This design was run with modified .lib files in place of the original ASAP7 PDK's. Gate delays, capacitances and power were changed (see the excerpt below), so these are not the results of the original ASAP7. The PDK's .lef, .gds and wire RC files are unchanged.

<file path="config.mk">
export PLATFORM = asap7
export DESIGN_NAME = axis_i2s_tx
export DESIGN_NICKNAME = d
export VERILOG_FILES = /design/src/rtl/audio_pkg.sv /design/src/rtl/sample_fifo.sv /design/src/rtl/axis_i2s_tx.sv
export SDC_FILE = /design/constraint.sdc
export NUM_CORES = 1
export LEC_CHECK = 0
export BC_NLDM_LIB_FILES = /design/modified/asap7sc7p5t_AO_RVT_FF_nldm_211120.lib /design/modified/asap7sc7p5t_INVBUF_RVT_FF_nldm_220122.lib /design/modified/asap7sc7p5t_OA_RVT_FF_nldm_211120.lib /design/modified/asap7sc7p5t_SIMPLE_RVT_FF_nldm_211120.lib /design/modified/asap7sc7p5t_SEQ_RVT_FF_nldm_220123.lib
export BUFFER_PORTS_ARGS = -buffer_cell BUFx2_ASAP7_75t_R
export CAP_MARGIN = 10
export CORE_MARGIN = 1
export CORE_UTILIZATION = 50
export CORNER = BC
export DETAILED_ROUTE_END_ITERATION = 10
export GPL_ROUTABILITY_DRIVEN = 0
export PLACE_DENSITY = 0.72
export SLEW_MARGIN = 20
export SYNTH_ARGS = -nofsm -noshare
export SYNTH_HDL_FRONTEND = slang
export SYNTH_SLANG_ARGS = --single-unit
</file>
<file path="constraint.sdc">
# times in ps, capacitances in fF
create_clock -name aclk -period 340 [get_ports aclk]
set_input_delay 51 -clock aclk [delete_from_list [all_inputs] [get_ports aclk]]
set_output_delay 51 -clock aclk [all_outputs]
set_load 0.5 [all_outputs]
</file>
<file path="src/rtl/audio_pkg.sv">
// ---------------------------------------------------------------------------
// audio_pkg
// Shared definitions for the audio output path:
//   state_e    - serializer state encoding (ST_IDLE, ST_RUN)
//   LEFT_LSB   - bit position of the left channel in a 32-bit stereo beat
//   RIGHT_LSB  - bit position of the right channel in a 32-bit stereo beat
//   clog2()    - ceiling log2, used to size FIFO pointers and counters
// ---------------------------------------------------------------------------
package audio_pkg;

    typedef enum logic {
        ST_IDLE = 1'b0,
        ST_RUN  = 1'b1
    } state_e;

    localparam int LEFT_LSB  = 0;
    localparam int RIGHT_LSB = 16;

    function automatic int clog2(input int value);
        int width;
        width = 0;
        for (int i = 0; i < 31; i++) begin
            if ((1 << i) < value) width = i + 1;
        end
        return width;
    endfunction

endpackage

</file>
<file path="src/rtl/sample_fifo.sv">
// ---------------------------------------------------------------------------
// sample_fifo
// Synchronous show-ahead FIFO: rdata_o always presents the oldest entry while
// empty_o is low, and pop_i simply advances past it.
// Ports:
//   aclk, aresetn   clock, synchronous active-low reset (flushes pointers)
//   push_i, wdata_i write strobe and data (caller guarantees !full_o)
//   pop_i           advance read pointer (caller guarantees !empty_o)
//   rdata_o         head-of-queue data
//   full_o, empty_o occupancy flags
// DEPTH must be a power of two, >= 2.
// ---------------------------------------------------------------------------
module sample_fifo
    import audio_pkg::*;
#(
    parameter int DEPTH = 4,
    parameter int WIDTH = 32
) (
    input  logic             aclk,
    input  logic             aresetn,
    input  logic             push_i,
    input  logic [WIDTH-1:0] wdata_i,
    input  logic             pop_i,
    output logic [WIDTH-1:0] rdata_o,
    output logic             full_o,
    output logic             empty_o
);

    localparam int AW = clog2(DEPTH);

    // Pointers carry one extra wrap bit to tell full from empty.
    logic [AW:0]      wr_ptr_q, wr_ptr_d;
    logic [AW:0]      rd_ptr_q, rd_ptr_d;
    logic [WIDTH-1:0] mem_q [DEPTH];

    always_comb begin
        // NOTE: every combinational output gets a default first, so no path
        // can leave it unassigned and infer a latch.
        wr_ptr_d = wr_ptr_q;
        rd_ptr_d = rd_ptr_q;
        if (push_i) wr_ptr_d = wr_ptr_q + (AW + 1)'(1);
        if (pop_i)  rd_ptr_d = rd_ptr_q + (AW + 1)'(1);
    end

    always_ff @(posedge aclk) begin
        // NOTE: clocked state uses non-blocking assignments only, so every
        // register samples pre-edge values regardless of process order.
        if (!aresetn) begin
            wr_ptr_q <= '0;
            rd_ptr_q <= '0;
        end else begin
            wr_ptr_q <= wr_ptr_d;
            rd_ptr_q <= rd_ptr_d;
        end
    end

    // NOTE: the storage array is deliberately not reset; the pointers alone
    // define which entries are valid, so a flush only needs the pointers.
    always_ff @(posedge aclk) begin
        if (push_i) mem_q[wr_ptr_q[AW-1:0]] <= wdata_i;
    end

    assign rdata_o = mem_q[rd_ptr_q[AW-1:0]];
    assign empty_o = (wr_ptr_q == rd_ptr_q);
    assign full_o  = (wr_ptr_q[AW] != rd_ptr_q[AW]) &&
                     (wr_ptr_q[AW-1:0] == rd_ptr_q[AW-1:0]);

endmodule

</file>
<file path="src/rtl/axis_i2s_tx.sv">
// ---------------------------------------------------------------------------
// axis_i2s_tx
// AXI-Stream to Philips I2S serializer. Stereo beats ([15:0] left,
// [31:16] right) are buffered in a sample_fifo and shifted out MSB first with
// a one-bit delay after each LRCLK transition. BCLK/LRCLK/SDATA are registered
// outputs in the aclk domain, derived from an integer divider.
// Ports:
//   aclk, aresetn        clock, synchronous active-low reset
//   tx_en                run enable, checked at start and at each frame wrap
//   s_axis_*             AXI-Stream sink (tlast accepted and ignored)
//   i2s_bclk/lrclk/sdata I2S bit clock, word select (1 = right), data
//   underrun             one-cycle pulse when a frame starts with FIFO empty
// Build option:
//   I2S_TX_HOLD_LAST_EN  on underrun repeat the last popped sample instead
//                        of sending silence
// ---------------------------------------------------------------------------
module axis_i2s_tx
    import audio_pkg::*;
#(
    parameter int AUDIO_WIDTH = 16,
    parameter int BCLK_DIV    = 4,
    parameter int FIFO_DEPTH  = 4
) (
    input  logic        aclk,
    input  logic        aresetn,
    input  logic        tx_en,
    input  logic [31:0] s_axis_tdata,
    input  logic        s_axis_tvalid,
    output logic        s_axis_tready,
    input  logic        s_axis_tlast,
    output logic        i2s_bclk,
    output logic        i2s_lrclk,
    output logic        i2s_sdata,
    output logic        underrun
);

    localparam int FW = 2 * AUDIO_WIDTH;
    localparam int BW = clog2(FW);
    localparam int DW = clog2(BCLK_DIV);

    state_e          state_q, state_d;
    logic [DW-1:0]   div_cnt_q, div_cnt_d;
    logic [BW-1:0]   bit_cnt_q, bit_cnt_d;
    logic [FW-1:0]   shreg_q, shreg_d;
    logic [FW-1:0]   last_q, last_d;
    logic            bclk_q, bclk_d;
    logic            lrclk_q, lrclk_d;
    logic            sdata_q, sdata_d;
    logic            underrun_q, underrun_d;
    logic            rst_done_q;

    logic            push, pop, fifo_full, fifo_empty;
    logic [31:0]     fifo_rdata;
    logic [FW-1:0]   fifo_frame, underrun_fill;
    logic            tick, fall, wrap, start;
    logic            unused_tlast;

    assign unused_tlast = s_axis_tlast;

    // tready stays low while reset is held and for the reset edge itself.
    assign s_axis_tready = rst_done_q && !fifo_full;
    assign push          = s_axis_tvalid && s_axis_tready;

    sample_fifo #(
        .DEPTH (FIFO_DEPTH),
        .WIDTH (32)
    ) u_fifo (
        .aclk    (aclk),
        .aresetn (aresetn),
        .push_i  (push),
        .wdata_i (s_axis_tdata),
        .pop_i   (pop),
        .rdata_o (fifo_rdata),
        .full_o  (fifo_full),
        .empty_o (fifo_empty)
    );

    // Shift order is {left, right} so the left MSB leaves first.
    assign fifo_frame = {fifo_rdata[LEFT_LSB +: AUDIO_WIDTH],
                         fifo_rdata[RIGHT_LSB +: AUDIO_WIDTH]};

`ifdef I2S_TX_HOLD_LAST_EN
    assign underrun_fill = last_q;
`else
    // last_q is kept in this build too so both share one reset behaviour.
    logic unused_last;
    assign unused_last   = ^last_q;
    assign underrun_fill = '0;
`endif

    assign tick  = (div_cnt_q == DW'(BCLK_DIV - 1));
    assign fall  = tick && bclk_q;
    assign wrap  = fall && (bit_cnt_q == BW'(FW - 1));
    assign start = (state_q == ST_IDLE) && tx_en && !fifo_empty;

    // State register.
    always_ff @(posedge aclk) begin
        if (!aresetn) state_q <= ST_IDLE;
        else          state_q <= state_d;
    end

    // Next-state logic: a stop request only takes effect at a frame wrap.
    always_comb begin
        state_d = state_q;
        case (state_q)
            ST_IDLE: if (start)          state_d = ST_RUN;
            ST_RUN:  if (wrap && !tx_en) state_d = ST_IDLE;
            default:                     state_d = ST_IDLE;
        endcase
    end

    // Output / datapath next-state logic.
    always_comb begin
        div_cnt_d  = div_cnt_q;
        bit_cnt_d  = bit_cnt_q;
        shreg_d    = shreg_q;
        last_d     = last_q;
        bclk_d     = bclk_q;
        lrclk_d    = lrclk_q;
        sdata_d    = sdata_q;
        underrun_d = 1'b0;
        pop        = 1'b0;
        case (state_q)
            ST_IDLE: begin
                bclk_d  = 1'b0;
                lrclk_d = 1'b0;
                if (start) begin
                    pop       = 1'b1;
                    shreg_d   = fifo_frame;
                    last_d    = fifo_frame;
                    bit_cnt_d = '0;
                    div_cnt_d = '0;
                end else if (sdata_q) begin
                    // The final right LSB is held for one more half-period
                    // after the stopping wrap, then sdata parks at 0.
                    div_cnt_d = tick ? '0 : div_cnt_q + DW'(1);
                    if (tick) sdata_d = 1'b0;
                end else begin
                    div_cnt_d = '0;
                end
            end
            ST_RUN: begin
                div_cnt_d = tick ? '0 : div_cnt_q + DW'(1);
                if (tick) bclk_d = !bclk_q;
                if (fall) begin
                    sdata_d = shreg_q[FW-1];
                    if (wrap) begin
                        bit_cnt_d = '0;
                        lrclk_d   = 1'b0;
                        if (tx_en) begin
                            if (!fifo_empty) begin
                                pop     = 1'b1;
                                shreg_d = fifo_frame;
                                last_d  = fifo_frame;
                            end else begin
                                underrun_d = 1'b1;
                                shreg_d    = underrun_fill;
                            end
                        end
                    end else begin
                        shreg_d   = {shreg_q[FW-2:0], 1'b0};
                        bit_cnt_d = bit_cnt_q + BW'(1);
                        if (int'(bit_cnt_q) + 1 == AUDIO_WIDTH) lrclk_d = 1'b1;
                    end
                end
            end
            default: ;
        endcase
    end

    // Datapath and output registers.
    always_ff @(posedge aclk) begin
        if (!aresetn) begin
            div_cnt_q  <= '0;
            bit_cnt_q  <= '0;
            shreg_q    <= '0;
            last_q     <= '0;
            bclk_q     <= 1'b0;
            lrclk_q    <= 1'b0;
            sdata_q    <= 1'b0;
            underrun_q <= 1'b0;
            rst_done_q <= 1'b0;
        end else begin
            div_cnt_q  <= div_cnt_d;
            bit_cnt_q  <= bit_cnt_d;
            shreg_q    <= shreg_d;
            last_q     <= last_d;
            bclk_q     <= bclk_d;
            lrclk_q    <= lrclk_d;
            sdata_q    <= sdata_d;
            underrun_q <= underrun_d;
            rst_done_q <= 1'b1;
        end
    end

    assign i2s_bclk  = bclk_q;
    assign i2s_lrclk = lrclk_q;
    assign i2s_sdata = sdata_q;
    assign underrun  = underrun_q;

endmodule

</file>
<file path="asap7_excerpts/config.mk">
# Some lines of asap7/config.mk
# The design's config.mk overrides what is set with ?=.
export DONT_USE_CELLS          = *x1p*_ASAP7* *xp*_ASAP7*
export DONT_USE_CELLS          += SDF* ICG*
export MIN_ROUTING_LAYER       ?= M2
export MIN_CLK_ROUTING_LAYER   ?= M4
export MAX_ROUTING_LAYER       ?= M7
</file>
<file path="asap7_excerpts/tech.lef">
# Some lines of asap7/lef/asap7_tech_1x_201209.lef
LAYER M2
  TYPE ROUTING ;
  DIRECTION HORIZONTAL ;
  WIDTH 0.018 ;
  PITCH 0.045 0.036 ;
END M2
LAYER M3
  TYPE ROUTING ;
  DIRECTION VERTICAL ;
  PITCH 0.036 ;
  WIDTH 0.018 ;
END M3
LAYER M4
  TYPE ROUTING ;
  DIRECTION HORIZONTAL ;
  PITCH 0.048 ;
  WIDTH 0.024 ;
END M4
LAYER M5
  TYPE ROUTING ;
  DIRECTION VERTICAL ;
  PITCH 0.048 ;
  WIDTH 0.024 ;
END M5
LAYER M6
  TYPE ROUTING ;
  DIRECTION HORIZONTAL ;
  PITCH 0.064 ;
  WIDTH 0.032 ;
END M6
LAYER M7
  TYPE ROUTING ;
  DIRECTION VERTICAL ;
  PITCH 0.064 ;
  WIDTH 0.032 ;
  TYPE ROUTING ;
  DIRECTION VERTICAL ;
END M7
# Some lines of asap7/lef/asap7sc7p5t_28_R_1x_220121a.lef
SITE asap7sc7p5t
  CLASS CORE ;
  SIZE 0.054 BY 0.270 ;
END asap7sc7p5t
</file>
<file path="asap7_excerpts/setRC.tcl">
# Some lines of asap7/setRC.tcl
# Resistance in kohm and capacitance in fF, per um of wire. Final timing uses extracted values instead.
set_layer_rc -layer M2 -resistance 4.62311E-02 -capacitance 1.84542E-01
set_layer_rc -layer M3 -resistance 3.63251E-02 -capacitance 1.53955E-01
set_layer_rc -layer M4 -resistance 2.03083E-02 -capacitance 1.89434E-01
set_layer_rc -layer M5 -resistance 1.93005E-02 -capacitance 1.71593E-01
set_layer_rc -layer M6 -resistance 1.18619E-02 -capacitance 1.76146E-01
set_layer_rc -layer M7 -resistance 1.25311E-02 -capacitance 1.47030E-01
set_wire_rc -signal -resistance 3.23151E-02 -capacitance 1.73323E-01
set_wire_rc -clock -resistance 5.13971E-02 -capacitance 1.44549E-01
</file>
<file path="asap7_excerpts/modified/cells.lib">
/* modified .lib: these are not the original PDK's values */
/* An excerpt, not the whole library; the values are the modified ones that the flow read. Cells:
   for some kinds of gate, the type with the most instances after synthesis of the first run. It
   also covers part of the worst setup path after layout of the first run. Delay tables are given
   for some arcs of that path, cut to the rows and columns near its slews and loads. Where several
   tables fit an arc's edges, the slowest sets its delay; tables that set no delay on this path are
   left out. The other tables are samples, cut to their first index points. Units and nominal
   conditions, the same in each file, are given once. Everything else is left out. */
/* /design/modified/asap7sc7p5t_AO_RVT_FF_nldm_211120.lib (modified) */
library (asap7sc7p5t_AO_RVT_FF_nldm_211120) {
  delay_model : table_lookup;
  capacitive_load_unit (1,ff);
  leakage_power_unit : "1pW";
  time_unit : "1ps";
  voltage_unit : "1V";
  input_threshold_pct_fall : 50;
  input_threshold_pct_rise : 50;
  nom_voltage : 0.77;
  output_threshold_pct_fall : 50;
  output_threshold_pct_rise : 50;
  slew_lower_threshold_pct_fall : 10;
  slew_lower_threshold_pct_rise : 10;
  slew_upper_threshold_pct_fall : 90;
  slew_upper_threshold_pct_rise : 90;
  lu_table_template (delay_template_7x7_x1) {
    variable_1 : input_net_transition;
    variable_2 : total_output_net_capacitance;
  }
  cell (AO21x1_ASAP7_75t_R) {
    area : 0.08748;
    leakage_power () {
      value : 41.0076;
    }
    pin (Y) {
      direction : output;
      function : "(A1 * A2) + (B)";
    }
    pin (A1) {
      direction : input;
      capacitance : 0.570407;
    }
    pin (A2) {
      direction : input;
      capacitance : 0.583439;
    }
    pin (B) {
      direction : input;
      capacitance : 0.583706;
    }
  }
  cell (AO31x2_ASAP7_75t_R) {
    area : 0.23328;
    pin (Y) {
      direction : output;
      function : "(A1 * A2 * A3) + (B)";
      timing () {
        related_pin : "A2";
        timing_sense : positive_unate;
        timing_type : combinational;
        cell_rise (delay_template_7x7_x1) {
          index_1 ("10, 20, 40");
          index_2 ("2.88, 5.76, 11.52");
          values ( \
            "27.8045, 34.1159, 45.5892", \
            "30.5944, 36.922, 48.3916", \
            "34.6231, 41.0376, 52.6818" \
          );
        }
      }
    }
    pin (A1) {
      direction : input;
      capacitance : 1.13768;
    }
    pin (A2) {
      direction : input;
      capacitance : 1.06506;
    }
    pin (A3) {
      direction : input;
      capacitance : 1.05579;
    }
    pin (B) {
      direction : input;
      capacitance : 0.916293;
    }
  }
}
/* /design/modified/asap7sc7p5t_INVBUF_RVT_FF_nldm_220122.lib (modified) */
library (asap7sc7p5t_INVBUF_RVT_FF_nldm_211120) {
  lu_table_template (delay_template_7x7_x1) {
    variable_1 : input_net_transition;
    variable_2 : total_output_net_capacitance;
  }
  cell (BUFx2_ASAP7_75t_R) {
    area : 0.0729;
    leakage_power () {
      value : 53.9267;
    }
    pin (Y) {
      direction : output;
      function : "A";
    }
    pin (A) {
      direction : input;
      capacitance : 0.605894;
    }
  }
  cell (BUFx3_ASAP7_75t_R) {
    area : 0.08748;
    pin (Y) {
      direction : output;
      function : "A";
      timing () {
        related_pin : "A";
        timing_sense : positive_unate;
        timing_type : combinational;
        cell_fall (delay_template_7x7_x1) {
          index_1 ("10, 20");
          index_2 ("1.44, 2.88, 5.76");
          values ( \
            "17.6502, 19.713, 23.1813", \
            "21.5981, 23.6561, 27.1309" \
          );
        }
      }
    }
    pin (A) {
      direction : input;
      capacitance : 0.728189;
    }
  }
  cell (INVx1_ASAP7_75t_R) {
    area : 0.04374;
    leakage_power () {
      value : 19.2436;
    }
    pin (Y) {
      direction : output;
      function : "!A";
    }
    pin (A) {
      direction : input;
      capacitance : 0.60167;
    }
  }
  cell (INVx3_ASAP7_75t_R) {
    area : 0.0729;
    pin (Y) {
      direction : output;
      function : "!A";
      timing () {
        related_pin : "A";
        timing_sense : negative_unate;
        timing_type : combinational;
        cell_fall (delay_template_7x7_x1) {
          index_1 ("20, 40");
          index_2 ("2.88, 5.76");
          values ( \
            "13.8382, 19.4366", \
            "17.4327, 24.9695" \
          );
        }
      }
    }
    pin (A) {
      direction : input;
      capacitance : 1.72432;
    }
  }
}
/* /design/modified/asap7sc7p5t_OA_RVT_FF_nldm_211120.lib (modified) */
library (asap7sc7p5t_OA_RVT_FF_nldm_211120) {
  lu_table_template (delay_template_7x7_x1) {
    variable_1 : input_net_transition;
    variable_2 : total_output_net_capacitance;
  }
  power_lut_template (power_template_7x7_x1) {
    variable_1 : input_transition_time;
    variable_2 : total_output_net_capacitance;
  }
  cell (OA21x2_ASAP7_75t_R) {
    area : 0.10206;
    leakage_power () {
      value : 58.0126;
    }
    pin (Y) {
      direction : output;
      function : "(A1 * B) + (A2 * B)";
      timing () {
        related_pin : "A1";
        timing_sense : positive_unate;
        timing_type : combinational;
        cell_rise (delay_template_7x7_x1) {
          index_1 ("5, 10");
          index_2 ("1.44, 2.88, 5.76");
          values ( \
            "17.5159, 20.35, 25.2044", \
            "19.1526, 21.9873, 26.838" \
          );
        }
      }
      internal_power () {
        related_pin : "B";
        when : "(!A1 * A2)";
        rise_power (power_template_7x7_x1) {
          index_1 ("5, 10");
          index_2 ("1.44, 2.88, 5.76");
          values ( \
            "0.205623, 0.215139, 0.225743", \
            "0.200036, 0.20892, 0.220087" \
          );
        }
      }
    }
    pin (A1) {
      direction : input;
      capacitance : 0.556521;
    }
    pin (A2) {
      direction : input;
      capacitance : 0.583641;
    }
    pin (B) {
      direction : input;
      capacitance : 0.572689;
    }
  }
}
/* /design/modified/asap7sc7p5t_SIMPLE_RVT_FF_nldm_211120.lib (modified) */
library (asap7sc7p5t_SIMPLE_RVT_FF_nldm_250407) {
  lu_table_template (delay_template_7x7) {
    variable_1 : input_net_transition;
    variable_2 : total_output_net_capacitance;
  }
  power_lut_template (power_template_7x7) {
    variable_1 : input_transition_time;
    variable_2 : total_output_net_capacitance;
  }
  cell (AND2x2_ASAP7_75t_R) {
    area : 0.08748;
    cell_leakage_power : 51.1781;
    leakage_power () {
      value : 51.1781;
    }
    pin (Y) {
      direction : output;
      function : "(A * B)";
      timing () {
        related_pin : "A";
        timing_sense : positive_unate;
        timing_type : combinational;
        cell_rise (delay_template_7x7) {
          index_1 ("5, 10");
          index_2 ("1.44, 2.88");
          values ( \
            "21.2567, 24.8965", \
            "22.6755, 26.3118" \
          );
        }
      }
    }
    pin (A) {
      direction : input;
      capacitance : 0.610769;
    }
    pin (B) {
      direction : input;
      capacitance : 0.623172;
    }
  }
  cell (NAND2x1_ASAP7_75t_R) {
    area : 0.08748;
    cell_leakage_power : 55.4973;
    leakage_power () {
      value : 55.4973;
    }
    pin (Y) {
      direction : output;
      function : "(!A) + (!B)";
      timing () {
        related_pin : "A";
        timing_sense : negative_unate;
        timing_type : combinational;
        cell_rise (delay_template_7x7) {
          index_1 ("5, 10");
          index_2 ("0.72, 1.44, 2.88");
          values ( \
            "7.98759, 10.0499, 14.0588", \
            "9.6758, 11.7504, 15.7866" \
          );
        }
      }
      internal_power () {
        related_pin : "B";
        rise_power (power_template_7x7) {
          index_1 ("5, 10");
          index_2 ("0.72, 1.44");
          values ( \
            "0.189064, 0.206708", \
            "0.172438, 0.187746" \
          );
        }
      }
    }
    pin (A) {
      direction : input;
      capacitance : 0.960292;
    }
    pin (B) {
      direction : input;
      capacitance : 0.961689;
    }
  }
  cell (NOR2x1_ASAP7_75t_R) {
    area : 0.08748;
    cell_leakage_power : 41.7443;
    leakage_power () {
      value : 41.7443;
    }
    pin (Y) {
      direction : output;
      function : "(!A * !B)";
      timing () {
        related_pin : "A";
        timing_sense : negative_unate;
        timing_type : combinational;
        cell_rise (delay_template_7x7) {
          index_1 ("5, 10");
          index_2 ("0.72, 1.44, 2.88");
          values ( \
            "9.33562, 11.9348, 17.0185", \
            "11.0125, 13.6947, 18.8038" \
          );
        }
      }
    }
    pin (A) {
      direction : input;
      capacitance : 1.15481;
    }
    pin (B) {
      direction : input;
      capacitance : 1.17044;
    }
  }
  cell (OR3x1_ASAP7_75t_R) {
    area : 0.08748;
    cell_leakage_power : 67.7102;
    leakage_power () {
      value : 67.7102;
    }
    pin (Y) {
      direction : output;
      function : "(A) + (B) + (C)";
      timing () {
        related_pin : "A";
        timing_sense : positive_unate;
        timing_type : combinational;
        cell_rise (delay_template_7x7) {
          index_1 ("5, 10, 20");
          index_2 ("0.72, 1.44, 2.88");
          values ( \
            "16.4761, 19.9091, 26.3436", \
            "18.7971, 22.2344, 28.6813", \
            "21.9674, 25.4542, 31.9894" \
          );
        }
      }
    }
    pin (A) {
      direction : input;
      capacitance : 0.588326;
    }
    pin (B) {
      direction : input;
      capacitance : 0.551868;
    }
    pin (C) {
      direction : input;
      capacitance : 0.581641;
    }
  }
  cell (XNOR2x1_ASAP7_75t_R) {
    area : 0.17496;
    pin (Y) {
      direction : output;
      function : "(A * B) + (!A * !B)";
      timing () {
        related_pin : "A";
        timing_sense : positive_unate;
        timing_type : combinational;
        when : "B";
        cell_rise (delay_template_7x7) {
          index_1 ("10, 20, 40");
          index_2 ("1.44, 2.88, 5.76");
          values ( \
            "20.1651, 23.0421, 28.0374", \
            "23.3025, 26.2047, 31.2436", \
            "27.6914, 30.6566, 35.7737" \
          );
        }
      }
    }
    pin (A) {
      direction : input;
      capacitance : 1.73166;
    }
    pin (B) {
      direction : input;
      capacitance : 1.75022;
    }
  }
  cell (XOR2x2_ASAP7_75t_R) {
    area : 0.16038;
    cell_leakage_power : 126.176;
    leakage_power () {
      value : 126.176;
    }
    pin (Y) {
      direction : output;
      function : "(A * !B) + (!A * B)";
    }
    pin (A) {
      direction : input;
      capacitance : 1.0257;
    }
    pin (B) {
      direction : input;
      capacitance : 1.11419;
    }
  }
}
/* /design/modified/asap7sc7p5t_SEQ_RVT_FF_nldm_220123.lib (modified) */
library (asap7sc7p5t_SEQ_RVT_FF_nldm_220123) {
  lu_table_template (delay_template_7x7) {
    variable_1 : input_net_transition;
    variable_2 : total_output_net_capacitance;
  }
  power_lut_template (passive_power_template_7x1) {
    variable_1 : input_transition_time;
  }
  cell (DFFHQNx1_ASAP7_75t_R) {
    area : 0.2916;
    leakage_power () {
      value : 70.8281;
    }
    pin (QN) {
      direction : output;
      function : "IQN";
      timing () {
        related_pin : "CLK";
        timing_sense : non_unate;
        timing_type : rising_edge;
        cell_rise (delay_template_7x7) {
          index_1 ("10, 20");
          index_2 ("0.72, 1.44, 2.88");
          values ( \
            "60.4105, 66.039, 75.3635", \
            "64.7948, 70.4947, 79.8069" \
          );
        }
      }
    }
    pin (CLK) {
      direction : input;
      capacitance : 0.558551;
      internal_power () {
        when : "(!D * !QN)";
        fall_power (passive_power_template_7x1) {
          index_1 ("5, 10, 20");
          values ( \
            "0.766435, 0.760248, 0.754742" \
          );
        }
      }
    }
    pin (D) {
      direction : input;
      capacitance : 0.664844;
    }
    ff (IQN,IQNN) {
      clocked_on : "CLK";
      next_state : "!D";
    }
  }
}
</file>
# results with the modified .lib
* Cells and area after synthesis of the first run, for the excerpt's cell types
Cells by type:
- DFFHQNx1 | count 181, total area 52.780 sq um
- NAND2x1 | count 147, total area 12.860 sq um
- INVx1 | count 110, total area 4.811 sq um
- OA21x2 | count 102, total area 10.410 sq um
- AO21x1 | count 67, total area 5.861 sq um
- BUFx2 | count 54, total area 3.937 sq um
- NOR2x1 | count 53, total area 4.636 sq um
- AND2x2 | count 22, total area 1.925 sq um
- OR3x1 | count 18, total area 1.575 sq um
- XOR2x2 | count 7, total area 1.123 sq um
- BUFx3 | count 3, total area 0.262 sq um
- AO31x2 | count 2, total area 0.467 sq um
- XNOR2x1 | count 1, total area 0.175 sq um
- INVx3 | count 1, total area 0.073 sq um
- other types (17) | count 162, total area 19.318 sq um
- total | count 930, total area 120.212 sq um

* Cell delays on the worst setup path of the routed design of the first run
Loads are pin plus wire capacitance. Wire resistance can move a delay away from a plain table lookup.
Start of the path: kind register to output, clock arrival at the launching flip-flop 83.6 ps
Arc by arc:
- DFFHQNx1 | timing arc CLK->QN, transitions rise->rise, wire delay to the input 0.0 ps, input slew 18.8 ps, output load 1.93 fF, arc delay 73.1 ps, arrival at the output 156.7 ps
- BUFx3 | timing arc A->Y, transitions rise->rise, wire delay to the input 0.1 ps, input slew 34.9 ps, output load 3.20 fF, arc delay 26.2 ps, arrival at the output 183.0 ps
- XNOR2x1 | timing arc A->Y, transitions rise->rise, wire delay to the input 0.3 ps, input slew 13.5 ps, output load 3.07 fF, arc delay 24.4 ps, arrival at the output 207.7 ps
- AO31x2 | timing arc A2->Y, transitions rise->rise, wire delay to the input 0.2 ps, input slew 35.7 ps, output load 4.88 fF, arc delay 37.9 ps, arrival at the output 245.8 ps
- INVx3 | timing arc A->Y, transitions rise->fall, wire delay to the input 0.4 ps, input slew 29.6 ps, output load 2.91 fF, arc delay 15.5 ps, arrival at the output 261.7 ps
- BUFx3 | timing arc A->Y, transitions fall->fall, wire delay to the input 0.2 ps, input slew 19.3 ps, output load 0.74 fF, arc delay 20.3 ps, arrival at the output 282.2 ps
End of the path: arrival 282.3 ps, required time 289.0 ps, setup slack 6.7 ps

# results with the modified .lib
==> results of run 1 <==
[power by group through the flow]
stage          Combinational (mW)  Sequential [mW]  Clock, mW
3_5_place_dp                0.568             1.24          0
5_1_grt                     0.621             1.22      0.653
4_1_cts                     0.589             1.21      0.630
3_3_place_gp                0.564             1.24          0
6_report                    0.590             1.21      0.624
2_1_floorplan               0.510             1.24          0
[worst max-delay path by stage]
stage	endpoint	slack (ps)	cells past startpoint
after floorplan	bit_cnt_q[2]$_SDFFE_PN0P_	6	6
after global placement	shreg_q[22]$_SDFFE_PN0P_	13	5
after detailed placement	shreg_q[22]$_SDFFE_PN0P_	11	5
after CTS	s_axis_tready	4	5
after global routing	s_axis_tready	-3	5
final	s_axis_tready	7	5
[layer usage]
layer	track usage	share of wire	vias up
M7	0	0	-
M6	0	0	0
M5	0.0186	0.017	0
M4	0.0191	0.074	40
M3	0.161	0.47	307
M2	0.201	0.43	4297
M1	-	-	3326
[sequential cells by signal (all words and copies together), names as in the netlist, named ones only]
name / flops
i2s_bclk: 1
u_fifo.rd_ptr_q: 3
underrun: 1
i2s_lrclk: 1
div_cnt_q: 2
bit_cnt_q: 5
u_fifo.wr_ptr_q: 3
i2s_sdata: 1
rst_done_q: 1
u_fifo.mem_q: 128
state_q: 1
shreg_q: 32
[metrics by stage]
stage	instance area, µm²	utilization	std cells	total power [mW]
2_1_floorplan	120	-	930	1.75
3_3_place_gp	125	0.526	1056	1.81
3_5_place_dp	125	0.526	1056	1.81
4_1_cts	135	0.570	1164	2.43
5_1_grt	136	0.571	1167	2.50
6_report	136	0.571	1167	2.43
[cell usage in the layout, fill, tap and decap left out, types with 4 or more instances in the layout]
cell type / Yosys / routed
BUFx2: 54 / 116
BUFx10: 0 / 16
OA21x2: 102 / 102
BUFx3: 3 / 31
AO21x1: 67 / 67
OR4x2: 2 / 5
INVx1: 110 / 113
DFFHQNx1: 181 / 180
NAND2x1: 147 / 147
AO221x1: 15 / 15
XOR2x2: 7 / 7
XNOR2x2: 5 / 5
OR3x1: 18 / 18
NOR2x1: 53 / 53
INVx5: 0 / 4
BUFx6f: 8 / 11
AND3x1: 12 / 12
OA211x2: 97 / 97
AND2x2: 22 / 22
[layout make-up]
type | count | area, µm²
clock inverters | 14 | 1.43
fillers | 1242 | 102
multi-input cells | 571 | 57.0
flip-flops and latches | 181 | 52.8
clock buffers | 18 | 3.48
well taps | 114 | 3.32
inverters | 111 | 4.88
repair buffers | 158 | 12.8
[worst max-delay path, stage by stage, from the launching register on]
cell and delay (ps):
DFFHQNx1 73, BUFx3 26, XNOR2x1 24, AO31x2 38
INVx3 16, BUFx3 20
[cells by family after synthesis]
| group | synth area share |
|---|---|
| AOI/OAI and AO/OA | 0.256 |
| xor gates and xnor gates | 0.0175 |
| buffers and inverters | 0.0872 |
| DFF | 0.439 |
| and+or+nand+nor | 0.201 |
[timing repair]
item | in CTS | in global routing
endpoints found under the setup margin | 0 | 1
gates resized for setup | 0 | 1
setup buffers | 0 | 2
hold buffers | 76 | 1
endpoints found under the hold margin | 129 | 1
==> impl_metrics.ini, run 1 <==
[outcome]
outcome = finished clean

[layout]
drive_gt1_frac = 0.413
nNetsFinal = 1077
syn_to_final_growth_pct = 12.9
antenna_cells = 0

[routing]
routed_via_density = 6.83
wl_m2_um = 858
drc = 0
drtAntennaViolNets = 0
dr_wl_m4_um = 147
vias = 7970
drtIter0Drc = 220
route.m3.wl_um = 938
drt_wl_total_um = 1980
drtPass1Iterations = 5
wl_per_cell_um = 1.69

[sta]
hold_ws_ps = 5.10
fin_ws_ps = 6.71
fin_tns_setup_ps = 0
hold_viol = 0
fmax_mhz = 3000
min_period_ps = 333
grt_setup_unrepaired = yes
period_share = 0.980
maxSlewViolCount = 0
tightest_slew_ps = 147
setup_viol = 0
max_slew_margin = 0.542
clock_skew_ps = 6.00

[critical_path]
worstPathMaxFanout = 5
r2r_slack_ps = 13
regToRegEndpoint = shreg_q[22]$_SDFFE_PN0P_
startpoint_type = flip-flop
critical_path_class = flip-flop to output pin
crit_path_start = u_fifo.rd_ptr_q[0]$_SDFFE_PN0P_
worstPathRequired_ps = 289
reg2regPathDepth = 5
worstSetupEndpointType = output pin
critical_path_arrival_ps = 282
worstReg2RegStart = u_fifo.rd_ptr_q[1]$_SDFFE_PN0P_

[power]
power_switching_mw = 0.672
clockPowerShare = 0.257
internal-power_mw = 1.76
powerDensity_mw_per_mm2 = 17900
leakagePower_nw = 49.5
combPwrFrac = 0.243
seqPwrFrac = 0.500
vdd_ir_drop_max_mv = 4.94
switching_share = 0.277

[place]
place_ws_ps = 10.6
hpwl_um = 1250
io_buffers = 40

[die]
row_count = 57
dieHeight_um = 17.5
coreArea_um2 = 238
io_pins = 42
fp.dieArea_um2 = 306
initial_utilization = 0.506
fp.dieW_um = 17.5

[synthesis]
yosysWarnings = 1
netlist_top_cells_count = DFFHQNx1 (181), NAND2x1 (147), INVx1 (110)
syn-instance-count = 930
yosys_most_used_dff = DFFHQNx1
async_flop_share = 0
synth_area_per_cell_um2 = 0.129
synth_seq_area_share = 0.439
ys_seq_elements = 181
synth_area_leaders = DFFHQNx1 (44%), NAND2x1 (11%), OA211x2 (9.4%)
syn_nets = 967
syn-cell-area_um2 = 120
synth.largest_area_cell = DFFHQNx1
yosys.cell_count.top_type = DFFHQNx1
synthDistinctLibCells = 31
synth_top_area_share = 0.439

[grt]
grt_pass1_vias = 7336
grt_pass1_wl_um = 3320
grt_max_degree = 53
overflow = 0
grt_use_total = 0.0819

[worst_hold_path]
worstHoldStart = s_axis_tvalid
hold_class = primary input to flip-flop
hold_end = u_fifo.wr_ptr_q[0]$_SDFFE_PN0P_
worstHoldPathCells = 3

[cts]
clock-root-buffer = BUFx4
htreeDepth = 4
clockBufferDepth = 2
insertion_delay_ps = 84
path_clk_slew_ps = 19
cts_buffers = 17
clock-sinks = 181
cts_tree = done

[job]
cap_violations = 0
Power figures use the tool's default switching activity.
==> run 2: changes to the inputs <==
Settings changed: BUFFER_PORTS_ARGS -buffer_cell BUFx2_ASAP7_75t_R to -buffer_cell BUFx3_ASAP7_75t_R, PLACE_DENSITY 0.72 to 0.78.
# results with the modified .lib
==> run 2 against run 1 <==
  * Non-clock buffer count decreased by 4
  * Sequential cell count unchanged
  * Worst hold slack got worse by 0.41 ps
  * Die area did not move
  * Clock power grew 5.9%
  * Combinational power is 0.8% higher
  * Utilization rose by 0.68 points
  * Worst setup slack gained 1.4 ps
  * Power is 1.7% higher
  * Fmax grew 0.41%
  * Global-route usage hardly changed
  * Via count shrank 1.0%
==> impl_metrics.ini, run 2 (same netlist as run 1, synthesis figures left out) <==
[cts]
insertion_delay_ps = 88
cts_buffers = 17
clock-root-buffer = BUFx4
htreeDepth = 4
cts_tree = done
clockBufferDepth = 2
path_clk_slew_ps = 18
clock-sinks = 181

[die]
fp.dieW_um = 17.5
dieHeight_um = 17.5
coreArea_um2 = 238
initial_utilization = 0.506
fp.dieArea_um2 = 306
io_pins = 42
row_count = 57

[grt]
grt_pass1_vias = 7349
grt_pass1_wl_um = 3310
overflow = 0
grt_use_total = 0.0815
grt_max_degree = 53

[routing]
wl_m2_um = 820
drtPass1Iterations = 4
drtAntennaViolNets = 0
drc = 0
wl_per_cell_um = 1.73
dr_wl_m4_um = 175
vias = 7890
routed_via_density = 6.78
route.m3.wl_um = 970
drt_wl_total_um = 2020
drtIter0Drc = 244

[power]
switching_share = 0.285
combPwrFrac = 0.241
internal-power_mw = 1.77
power_switching_mw = 0.703
leakagePower_nw = 50.5
powerDensity_mw_per_mm2 = 18000
vdd_ir_drop_max_mv = 5.83
seqPwrFrac = 0.491
clockPowerShare = 0.268

[critical_path]
worstPathMaxFanout = 19
startpoint_type = flip-flop
crit_path_start = u_fifo.rd_ptr_q[0]$_SDFFE_PN0P_
worstSetupEndpointType = flip-flop
critical_path_arrival_ps = 406
critical_path_class = flip-flop to flip-flop
worstPathRequired_ps = 414
worstReg2RegStart = u_fifo.rd_ptr_q[0]$_SDFFE_PN0P_

[sta]
fin_ws_ps = 8.08
clock_skew_ps = 9.32
hold_viol = 0
period_share = 0.976
maxSlewViolCount = 0
tightest_slew_ps = 117
min_period_ps = 332
max_slew_margin = 0.633
fmax_mhz = 3010
fin_tns_setup_ps = 0
setup_viol = 0

[worst_hold_path]
hold_class = primary input to flip-flop
worstHoldStart = tx_en

[layout]
syn_to_final_growth_pct = 14.2
nNetsFinal = 1073
antenna_cells = 0
largest_register_ffs = 128
layout.cells.most_common = DFFHQNx1
drive_gt1_frac = 0.413
layout_common_cells = DFFHQNx1 (180), NAND2x1 (147), INVx1 (111), OA21x2 (102), OA211x2 (97)

[place]
hpwl_um = 1230
io_buffers = 40
place_ws_ps = 13.7

[job]
cap_violations = 0

[outcome]
outcome = finished clean
## run 2: changes by cell type in the layout (fill, tap and decap cells not counted), sizes merged
cell and delta:
BUF -5, CKINVDC +5, INV -4
## run 2: timing repair
item,in CTS,in global routing
endpoints found under the setup margin,0,1
resized for setup,0,0
hold buffers,69,0
setup buffers,0,6
hold endpoints to repair,131,0
## run 2: layout make-up
type                    count  area (µm²)
multi-input cells         571        57.0
flip-flops and latches    181        52.8
clock inverters            15        2.80
inverters                 111        4.88
well taps                 114        3.32
clock buffers              17        3.37
repair buffers            154        13.1
fillers                  1166         100
## run 2: path summary, 6_finish.rpt
kind,slack [ps],to,cells past startpoint
min reg2reg,65,u_fifo.mem_q[2][26]$_DFFE_PP_,2
max,8,u_fifo.mem_q[3][9]$_DFFE_PP_,8
min,5,underrun$_SDFF_PN0_,3
max reg2reg,8,u_fifo.mem_q[3][9]$_DFFE_PP_,8
## run 2: stage by stage
step | power (mW) | area, µm² | cells | hold WS [ps] | util
after floorplan | 1.75 | 120 | 930 | 35.3 | -
after global placement | 1.81 | 125 | 1054 | 65.3 | 0.528
after detailed placement | 1.81 | 125 | 1054 | 65.0 | 0.528
after CTS | 2.47 | 137 | 1155 | 3.16 | 0.575
after global routing | 2.54 | 137 | 1163 | 2.24 | 0.578
final | 2.47 | 137 | 1163 | 4.69 | 0.578
## run 2: layer usage
layer,global-route usage,share of wire,vias to the layer above
M2,0.196,0.41,4172
M7,0,0,-
M3,0.160,0.48,349
M5,0.0227,0.024,0
M4,0.0198,0.087,49
M6,0,0,0
M1,-,-,3320
## run 2: worst max-delay path, stage by stage (launching register included)
cell      delay, ps
DFFHQNx1         70
BUFx3            28
XNOR2x1          22
AO31x2           27
BUFx3            22
OR4x2            70
BUFx6f           37
NAND2x1          13
OA21x2           19
## run 2: power by group through the flow
stage                     clock, mW  combinational (mW)  sequential [mW]
final                         0.661               0.595             1.21
after global routing          0.691               0.627             1.22
after CTS                     0.665               0.590             1.21
after detailed placement          0               0.570             1.24
after global placement            0               0.565             1.24
after floorplan                   0               0.510             1.24
==> run 3: changes to the inputs <==
Settings changed: BUFFER_PORTS_ARGS -buffer_cell BUFx3_ASAP7_75t_R to default, CTS_BUF_LIST from default to BUFx16f_ASAP7_75t_R, DONT_BUFFER_PORTS from default to 1, PLACE_DENSITY 0.78 to 0.76.
# results with the modified .lib
==> run 3 against run 2 <==
  * The flow now finishes with violations (setup timing)
  * Count of clock-buffer cells in the layout did not move
  * Largest power group unchanged
  * Highest routed layer unchanged
  * Critical path depth fell by 3
  * Sequential power barely moved
  * Cell area fell by 4.2%
==> impl_metrics.ini, run 3 (same netlist as run 1, synthesis figures left out) <==
[cts]
cts_tree = done
htreeDepth = 4
cts_setup_buffers = 0
clock-sinks = 181
insertion_delay_ps = 63
clock-root-buffer = BUFx16f
clockBufferDepth = 2
path_clk_slew_ps = 15
cts_buffers = 17

[sta]
period_share = 1.01
fin_tns_setup_ps = -8.22
max_slew_margin = 0.437
fin_ws_ps = -3.74
min_period_ps = 344
grt_setup_unrepaired = no
clock_skew_ps = 5.97
fmax_mhz = 2910
setup_viol = 3
tightest_slew_ps = 180
hold_viol = 0
maxSlewViolCount = 0
hold_ws_ps = 1.97

[routing]
wl_per_cell_um = 1.86
drtAntennaViolNets = 0
vias = 7685
drtIter0Drc = 205
drc = 0
drt_wl_total_um = 2010
routed_via_density = 7.12
drtPass1Iterations = 4

[die]
dieHeight_um = 17.5
initial_utilization = 0.506
row_count = 57
fp.dieArea_um2 = 306
coreArea_um2 = 238
io_pins = 42
fp.dieW_um = 17.5

[place]
hpwl_um = 1200
postPlaceCellArea_um2 = 122
io_buffers = 0

[layout]
regArea_um2 = 52.8
design_area_um2 = 131
nNetsFinal = 991
layout_common_cells = DFFHQNx1 (180), NAND2x1 (147), INVx1 (113), OA21x2 (102), OA211x2 (97)
fillers = 1210
drive_gt1_frac = 0.360
syn_to_final_growth_pct = 9.39
antenna_cells = 0
post-route-util = 0.553
largest_register_ffs = 128
multi_input_area_um2 = 57.0
layout.cells.most_common = DFFHQNx1

[critical_path]
crit_path_max_incr_delay_ps = 93
critical_path_class = flip-flop to flip-flop
path_cells = BUFx24 -> OA211x2 -> OA211x2 -> OR3x1 -> OA211x2
critPathTopFamily = compound AO/OA/AOI/OAI gates
slowest_stage = DFFHQNx3
worstPathRequired_ps = 398
startpoint_type = flip-flop
worst_path_most_repeated_cell = OA211x2
worstPathMaxFanout = 92
crit_buf_inv = 1
worstSetupEndpointType = flip-flop
critical_path_arrival_ps = 402

[power]
leakagePower_nw = 48.3
vdd_ir_drop_max_mv = 7.45
powerDensity_mw_per_mm2 = 19700

[grt]
overflow = 0
grt_use_total = 0.0820
grt_max_degree = 93
grt_pass1_wl_um = 3280
grt_pass1_vias = 6929

[outcome]
outcome = finished with violations
violations = setup timing

[worst_hold_path]
hold_class = primary input to flip-flop
worstHoldStart = s_axis_tdata[5]

[job]
cap_violations = 0
run 3: layout make-up:
type | count | area share
inverters | 111 | 0.0371
clock inverters | 13 | 0.0105
repair buffers | 72 | 0.0504
well taps | 114 | 0.0253
multi-input cells | 571 | 0.434
flip-flops and latches | 181 | 0.402
clock buffers | 17 | 0.0415
run 3: worst paths after layout:
path	end	slack, ps	cells past startpoint
hold reg to reg	u_fifo.mem_q[2][25]$_DFFE_PP_	66	2
setup / recovery	shreg_q[13]$_SDFFE_PN0P_	-4	5
setup reg to reg	shreg_q[13]$_SDFFE_PN0P_	-4	5
hold / removal	u_fifo.mem_q[3][5]$_DFFE_PP_	2	2
run 3: routing by layer:
layer | vias to the layer above | wire length, µm | GRT usage | part of all wire
M7 | - | 0 | 0 | 0
M6 | 0 | 0 | 0 | 0
M5 | 0 | 35 | 0.0171 | 0.017
M4 | 36 | 177 | 0.0232 | 0.088
M3 | 356 | 965 | 0.163 | 0.48
M2 | 4141 | 831 | 0.198 | 0.41
M1 | 3152 | - | - | -
run 3: report_power, final:
| group | switching [mW] | internal (mW) | total [mW] |
|---|---|---|---|
| clock network | 0.349 | 0.449 | 0.799 |
| registers | 0.104 | 1.11 | 1.22 |
| logic | 0.234 | 0.336 | 0.570 |
| total | 0.688 | 1.90 | 2.59 |
run 3: through the flow:
| step | total power [mW] | setup WS, ps | cells |
|---|---|---|---|
| 2_1_floorplan | 1.75 | 5.73 | 930 |
| 3_3_place_gp | 1.79 | 6.63 | 1008 |
| 3_5_place_dp | 1.79 | 4.42 | 1008 |
| 4_1_cts | 2.59 | 11.9 | 1076 |
| 5_1_grt | 2.65 | 0.431 | 1079 |
| 6_report | 2.59 | -3.74 | 1079 |
run 3: what timing repair did:
item                                   in CTS  in global routing
endpoints found under the hold margin     149                  6
resized for setup                           0                  0
hold buffers                               38                  3
